===== config.mk =====
export PLATFORM = asap7
export DESIGN_NAME = gate_arbiter
export DESIGN_NICKNAME = d
export VERILOG_FILES = /design/src/rtl/gate_arbiter.sv
export SDC_FILE = /design/constraint.sdc
export NUM_CORES = 1
export LEC_CHECK = 0
export BUFFER_PORTS_ARGS = -buffer_cell BUFx2_ASAP7_75t_R
export CAP_MARGIN = 40
export CORE_MARGIN = 1.2
export CORE_UTILIZATION = 35
export CORNER = BC
export CTS_BUF_LIST = BUFx16f_ASAP7_75t_R
export CTS_CLUSTER_SIZE = 30
export DETAILED_ROUTE_END_ITERATION = 16
export REMOVE_ABC_BUFFERS = 1
export SLEW_MARGIN = 10
export SYNTH_ARGS = -nofsm -noshare
export SYNTH_HDL_FRONTEND = slang
export SYNTH_SLANG_ARGS = --single-unit
export TNS_END_PERCENT = 1

===== constraint.sdc =====
# times in ps, capacitances in fF
create_clock -name clock -period 320 [get_ports clock]
set_input_delay 16 -clock clock [delete_from_list [all_inputs] [get_ports clock]]
set_output_delay 16 -clock clock [all_outputs]
set_load 2 [all_outputs]

===== src/rtl/gate_arbiter.sv =====
// gate_arbiter
//   Round-robin arbiter for one shared, clock-gated resource. The gate is
//   woken on demand, handed to one requester at a time with a bounded hold,
//   and shut down again after a run of request-free idle cycles.
//
// Ports
//   clock   : sole clock, rising edge
//   reset   : synchronous, active-low
//   req     : [N-1:0] level requests, bit i high while requester i wants the gate
//   done    : [N-1:0] single-cycle release, only the current owner's bit counts
//   gnt     : [N-1:0] registered one-hot grant, zero when nobody owns the gate
//   gate_en : registered enable to the gated resource
//   owner   : registered index of the current or most recent owner
//   busy    : registered, high while in GRANT
//
// state | meaning
// ------+-------------------------------------------------------------
// OFF   | gate disabled, waiting for any request
// WAKE  | gate enabled for one settling cycle before first use
// GRANT | resource owned by 'owner', hold counter running
// IDLE  | gate enabled, no owner; re-arbitrate or count towards OFF

module gate_arbiter #(
  parameter int N        = 4,
  parameter int HOLD     = 8,
  parameter int IDLE_OFF = 3
) (
  input  logic                 clock,
  input  logic                 reset,
  input  logic [N-1:0]         req,
  input  logic [N-1:0]         done,
  output logic [N-1:0]         gnt,
  output logic                 gate_en,
  output logic [$clog2(N)-1:0] owner,
  output logic                 busy
);

  localparam int          OW     = $clog2(N);
  localparam logic [7:0]  HOLD_L = 8'(HOLD);
  localparam logic [3:0]  IDLE_L = 4'(IDLE_OFF);

  typedef enum logic [1:0] {
    OFF   = 2'd0,
    WAKE  = 2'd1,
    GRANT = 2'd2,
    IDLE  = 2'd3
  } state_t;

  state_t        state, state_nxt;
  logic [OW-1:0] owner_nxt;
  logic [7:0]    hold_cnt, hold_nxt;
  logic [3:0]    idle_cnt, idle_nxt;
  logic [OW-1:0] winner;
  logic [7:0]    hold_inc;
  logic [3:0]    idle_inc;
  logic          any_req;
  logic          grant_end;

  // Search from owner+1 upward; walking the offsets downward lets the
  // nearest requesting index overwrite any farther one.
  function automatic logic [OW-1:0] rr_pick(input logic [N-1:0] r,
                                            input logic [OW-1:0] last);
    logic [OW-1:0] pick;
    int            idx;
    pick = last;
    for (int i = N; i >= 1; i--) begin
      idx = (int'(last) + i) % N;
      if (r[idx]) pick = OW'(idx);
    end
    return pick;
  endfunction

  assign any_req  = |req;
  assign winner   = rr_pick(req, owner);
  assign hold_inc = (hold_cnt == 8'hFF) ? hold_cnt : hold_cnt + 8'd1;
  assign idle_inc = (idle_cnt == 4'hF)  ? idle_cnt : idle_cnt + 4'd1;
  assign grant_end = done[owner] || !req[owner] || (hold_cnt >= HOLD_L);

  always_comb begin
    state_nxt = state;
    owner_nxt = owner;
    hold_nxt  = hold_cnt;
    idle_nxt  = idle_cnt;
    case (state)
      OFF: begin
        hold_nxt = 8'd0;
        idle_nxt = 4'd0;
        if (any_req) state_nxt = WAKE;
      end
      WAKE: begin
        idle_nxt = 4'd0;
        if (any_req) begin
          state_nxt = GRANT;
          owner_nxt = winner;
          hold_nxt  = 8'd1;
        end else begin
          state_nxt = IDLE;
        end
      end
      GRANT: begin
        if (grant_end) begin
          state_nxt = IDLE;
          idle_nxt  = 4'd0;
        end else begin
          hold_nxt = hold_inc;
        end
      end
      IDLE: begin
        if (any_req) begin
          state_nxt = GRANT;
          owner_nxt = winner;
          hold_nxt  = 8'd1;
          idle_nxt  = 4'd0;
        end else begin
          idle_nxt = idle_inc;
          if (idle_inc >= IDLE_L) state_nxt = OFF;
        end
      end
      default: state_nxt = OFF;
    endcase
  end

  // Outputs are registered from the next-state decode so they change on
  // the same edge as the state itself; reset overrides everything, which
  // drops an active grant without passing through IDLE.
  always_ff @(posedge clock) begin
    if (!reset) begin
      state    <= OFF;
      owner    <= OW'(N - 1);
      hold_cnt <= 8'd0;
      idle_cnt <= 4'd0;
      gnt      <= '0;
      gate_en  <= 1'b0;
      busy     <= 1'b0;
    end else begin
      state    <= state_nxt;
      owner    <= owner_nxt;
      hold_cnt <= hold_nxt;
      idle_cnt <= idle_nxt;
      gnt      <= (state_nxt == GRANT) ? (N'(1) << owner_nxt) : '0;
      gate_en  <= (state_nxt != OFF);
      busy     <= (state_nxt == GRANT);
    end
  end

endmodule

==> results of run 1 <==
cell usage in the layout (no fill, tap or decap), types with 2 or more instances in the layout:
master,n
AND2x2,11
AND3x1,11
AND4x1,7
AO21x1,8
AO221x1,4
AOI21x1,3
AOI221x1,3
BUFx16f,3
BUFx2,17
DFFHQNx1,22
INVx1,22
INVx2,3
NAND2x1,6
NOR2x1,12
OA211x2,4
OA21x2,2
OAI21x1,4
OR3x1,7
OR4x1,7
OR5x1,2
XNOR2x2,2
critical path: cells and delay by family, from the launching register on:
kind            cells  cell delay, ps
simple gates        3              82
buf+inv             1              24
flops               1              68
compound gates      1              33
worst paths after layout:
kind	startpoint	endpoint	slack [ps]
hold reg to reg	hold_cnt[6]	hold_cnt[6]	38
hold / removal	reset	owner[1]	9
setup reg to reg	owner[0]	busy	104
setup / recovery	owner[0]	busy	104
where the power goes:
part | switching, mW | internal (mW) | leakage (nW) | total, mW
Clock | 0.0383 | 0.0856 | 0.978 | 0.124
Sequential | 0.0100 | 0.112 | 3.53 | 0.122
Combinational | 0.0352 | 0.0305 | 8.23 | 0.0657
logic make-up after synthesis:
kind of cell,count (synthesis),synth area share [%]
compound gates,33,21.9
simple gates,66,32.2
xor+xnor,2,1.69
buf+inv,33,10.4
flops,22,33.7
sequential cells by signal, indices dropped and copies added, names as in the netlist:
signal    flops
idle_cnt      4
state         2
busy          1
owner         2
hold_cnt      8
gate_en       1
gnt           4
stage by stage:
step	setup WS [ps]	util [%]	hold slack [ps]	cell area [sq um]
6_report	104	42.8	8.54	21.9
2_1_floorplan	118	-	11.7	18.2
3_3_place_gp	112	40.9	35.9	20.9
3_5_place_dp	107	40.9	37.0	20.9
5_1_grt	97.4	42.8	8.85	21.9
4_1_cts	106	42.8	7.80	21.9
per-layer routing:
layer	GRT usage, %	vias up	part of all wire, %
M7	0	-	0
M6	0	0	0
M5	1.81	0	2.9
M4	1.50	10	7.0
M3	8.12	45	46
M2	10.4	765	43
M1	-	571	-
final cells by class:
cell class,count,area [sq um],share of cell area [%]
tap,52,1.52,6.93
inverter,25,1.14,5.20
sequential,22,6.42,29.3
multi-input combinational,101,10.6,48.5
timing repair buffer,17,1.24,5.66
clock buffer,3,0.962,4.40
==> reports/metrics.yaml, run 1 <==
status: "finished, final reports clean"
start_util_pct: 37.2
cts.sinks: 22
ios: 18
ys_ff_latch: 22
finalNonFillerCells: 220
syn_to_final_growth_pct: 15.1
core_sq_um: 51.2
crit_slowest_cell: "DFFHQNx1"
cts_tree: "done"
drt_iter0_markers: 34
worstSetupPathType: "reg -> reg"
std_cell_rows: 26
final_nets: 180
vias: 1391
dieWidth_um: 9.77
ir_drop_mv: 2.85
drv_cap: 0
synth_ff_type: "DFFHQNx1"
hp-class: "in -> reg"
yosysTopAreaCellShare_pct: 33.7
worstMarginPinSlew_ps: 82.3
power.static_leakage_nw: 12.7
drcViolationCount: 0
timing.fmax_ghz: 4.63
worstPathCellList: "INVx2 -> AND4x1 -> OR4x1 -> AO21x1 -> AND2x2"
grt.overflow.total: 0
rsz0062_at_grt: "false"
postSynthCellCount: 156
m3WireLength_um: 158
clk_pin_slew_ps: 9
cp_slowest_stage_delay_ps: 68
clkLatencyLatePin_ps: 29
die-height_um: 9.77
worstHoldPathCells: 2
clockRootBuffer: "BUFx16f"
maxSlewHeadroom_pct: 74.3
track_usage_pct: 4.47
worstPathRequired_ps: 344
grt_pass1_vias: 1295
netlist_area_sq_um: 19.0
start_kind: "register"
setup_viol: 0
htree_levels: 1
period_minus_slack_ps: 216
wl_m2_um: 148
vias_per_cell: 6.32
synth_commonest_cells: "DFFHQNx1, INVx1, NOR2x1"
antenna_cells: 0
dp.cells: 217
wl_per_cell_um: 1.55
place.gp.congestion: 0.537
wl_m4_um: 24
yosys_warnings: 1
min_period_over_period_pct: 67.4
clock_path_buffers: 2
setup.worst_path.end_class: "register"
cts_buffers: 3
wl_um: 342
post-cts-setup-buffer-count: 0
async_flop_share_pct: 0
path_max_fanout: 13
ys_seq_area_share_pct: 33.7
p_per_area_mw_per_mm2: 14200
finalHoldViolCount: 0
cts_hold_buffers: 0
grt_pass1_wl_um: 577
synth_cell_type_count: 30
port_buffers: 17
fill_cells: 253
crit_arrival_ps: 240
dp_hpwl_um: 261
dieArea_sq_um: 95.5
r2r_cells: 5
power_mw: 0.312
syn_avg_cell_area_sq_um: 0.122
clock_skew_ps: 1.79
drtPass1Iterations: 2
grt_max_degree: 14
antenna_left: 0
drive_gt1_share_pct: 26.8
synth.area.top_cells: "DFFHQNx1, NOR2x1, AND2x2"
post_cts_resized: 0
synth_top_area_cell: "DFFHQNx1"
final-max-slew-violation-count: 0
fin_tns_setup_ps: 0
Power figures use the tool's default switching activity.
==> inputs of run 2 (changes only) <==
==> constraint.sdc (replaced) <==
# times in ps, capacitances in fF
create_clock -name clock -period 177 [get_ports clock]
set_input_delay 8.85 -clock clock [delete_from_list [all_inputs] [get_ports clock]]
set_output_delay 8.85 -clock clock [all_outputs]
set_load 2 [all_outputs]
==> run 2 against run 1 <==
Net effect:
- the flow now finishes with violations (negative setup slack)
- first-iteration DRC count down 5.9%
- worst setup slack worse by 100 ps
- routed wire length up 1.2%
- critical path depth up 1
- sequential share of layout area down 1.8 points
- global-route usage up 0.059 points
- design area up 6.9%
- critical path type unchanged
- largest power group unchanged
==> reports/metrics.yaml, run 2 (synthesis gave the netlist of run 1 again) <==
internal_power_mw: 0.434
place.gp.congestion: 0.559
cts_buffers: 3
final_common_cell: "INVx1"
largest_register: "hold_cnt"
setup.worst_path.end_class: "register"
final_nets: 194
final_cell_mix: "INVx1, DFFHQNx1, BUFx2"
ios: 18
grt_pass1_vias: 1371
pwr-share-clk_pct: 37.7
switching_power_mw: 0.155
start_util_pct: 37.2
ir_drop_mv: 4.99
power_mw: 0.589
clockRootBuffer: "BUFx16f"
port_buffers: 17
grt_pass1_wl_um: 583
rsz0062_at_grt: "true"
drive_gt1_share_pct: 34.6
vias_per_cell: 6.02
worstSetupPathType: "reg -> reg"
pwr-share-seq_pct: 36.2
antenna_cells: 0
syn_to_final_growth_pct: 23.1
finalHoldViolCount: 0
violations: "negative setup slack"
place_area_sq_um: 22.3
start_kind: "register"
largest_register_ffs: 8
final-max-slew-violation-count: 0
drv_cap: 0
cts_tree: "done"
largestRegisters: "hold_cnt (8), gnt (4), idle_cnt (4)"
clock_path_buffers: 2
min_to: "owner[1]"
rr_startpoint: "owner[0]"
die-height_um: 9.77
drt_iter0_markers: 32
timing.fmax_ghz: 5.65
crit_arrival_ps: 193
dp_hpwl_um: 276
cts.sinks: 22
worstHoldPathCells: 2
maxSlewHeadroom_pct: 86.8
track_usage_pct: 4.53
fin_area_sq_um: 23.4
switching_share_pct: 26.2
clkLatencyLatePin_ps: 29
min_period_over_period_pct: 100
htree_levels: 1
worstMarginPinSlew_ps: 42.3
wl_per_cell_um: 1.48
worstPathRequired_ps: 193
fin_tns_setup_ps: -0.0847
power.static_leakage_nw: 14.7
period_minus_slack_ps: 177
std_cell_rows: 26
grt_max_degree: 13
drcViolationCount: 0
setup_ws_ps: -0.0847
antenna_left: 0
drtPass1Iterations: 4
r2r_cells: 6
dieArea_sq_um: 95.5
final_core_util_pct: 45.7
hp-start: "reset"
hp-class: "in -> reg"
cts_hold_buffers: 0
grt.overflow.total: 0
clk_pin_slew_ps: 8
fill_cells: 253
path_max_fanout: 6
p_per_area_mw_per_mm2: 25200
wl_um: 346
core_sq_um: 51.2
clock_skew_ps: 1.65
r2r_slack_ps: -0.08
combPwrFrac_pct: 26.1
setup_viol: 1
detailedPlace.worstSlack_ps: -5.20
dieWidth_um: 9.77
vias: 1409
r2r_end: "idle_cnt[1]"
status: "finished with violations"
run 2: cell count changes in the layout (fill, tap and decap cells not counted), sizes merged:
cell / change
BUF: +14
run 2: worst max path at each step:
stage,depth (start not counted),startpoint,to
floorplan,5,owner[0],hold_cnt[0]
global placement,6,owner[0],idle_cnt[2]
detailed placement,6,owner[0],gnt[2]
CTS,6,owner[0],idle_cnt[2]
global route,6,owner[0],idle_cnt[0]
finish,6,owner[0],idle_cnt[1]
run 2: cell type report:
class	count	area, sq um	area share, %
Tap cell	52	1.52	6.48
Inverter	25	1.14	4.86
Sequential cell	22	6.43	27.5
Clock buffer	3	0.962	4.11
Timing Repair Buffer	31	2.64	11.3
Multi-Input combinational cell	101	10.7	45.8
run 2: worst max-delay path, cell delays in order, from the launching register on:
cell and delay [ps]:
DFFHQNx2 52, AND2x4 19, AND3x1 13, OR4x1 33
BUFx6f 17, AO21x1 16, AOI221x1 11
run 2: power by group through the flow:
stage | logic, mW | clock network (mW) | registers, mW
6_report | 0.154 | 0.222 | 0.213
5_1_grt | 0.161 | 0.231 | 0.213
4_1_cts | 0.152 | 0.223 | 0.213
3_5_place_dp | 0.152 | 0 | 0.216
3_3_place_gp | 0.151 | 0 | 0.216
2_1_floorplan | 0.0941 | 0 | 0.223
run 2: timing repair:
action,in CTS,in global routing
cloned,0,0
pin swaps,0,2
endpoints found under the setup margin,4,8
setup buffers,0,0
gates resized for setup,1,4
run 2: per-stage QoR:
step | hold WS (ps) | cells
finish | 1.77 | 234
global route | 1.91 | 234
CTS | 0.825 | 234
detailed placement | 30.6 | 231
global placement | 32.2 | 231
floorplan | 4.57 | 148
run 2: layer usage:
layer | part of all wire (%) | routed length, um | GRT usage (%) | up-vias
M3 | 48 | 166 | 8.73 | 68
M5 | 2.9 | 10 | 1.81 | 0
M2 | 41 | 143 | 9.98 | 735
M7 | 0 | 0 | 0 | -
M6 | 0 | 0 | 0 | 0
M4 | 7.2 | 25 | 1.50 | 7
M1 | - | - | - | 599
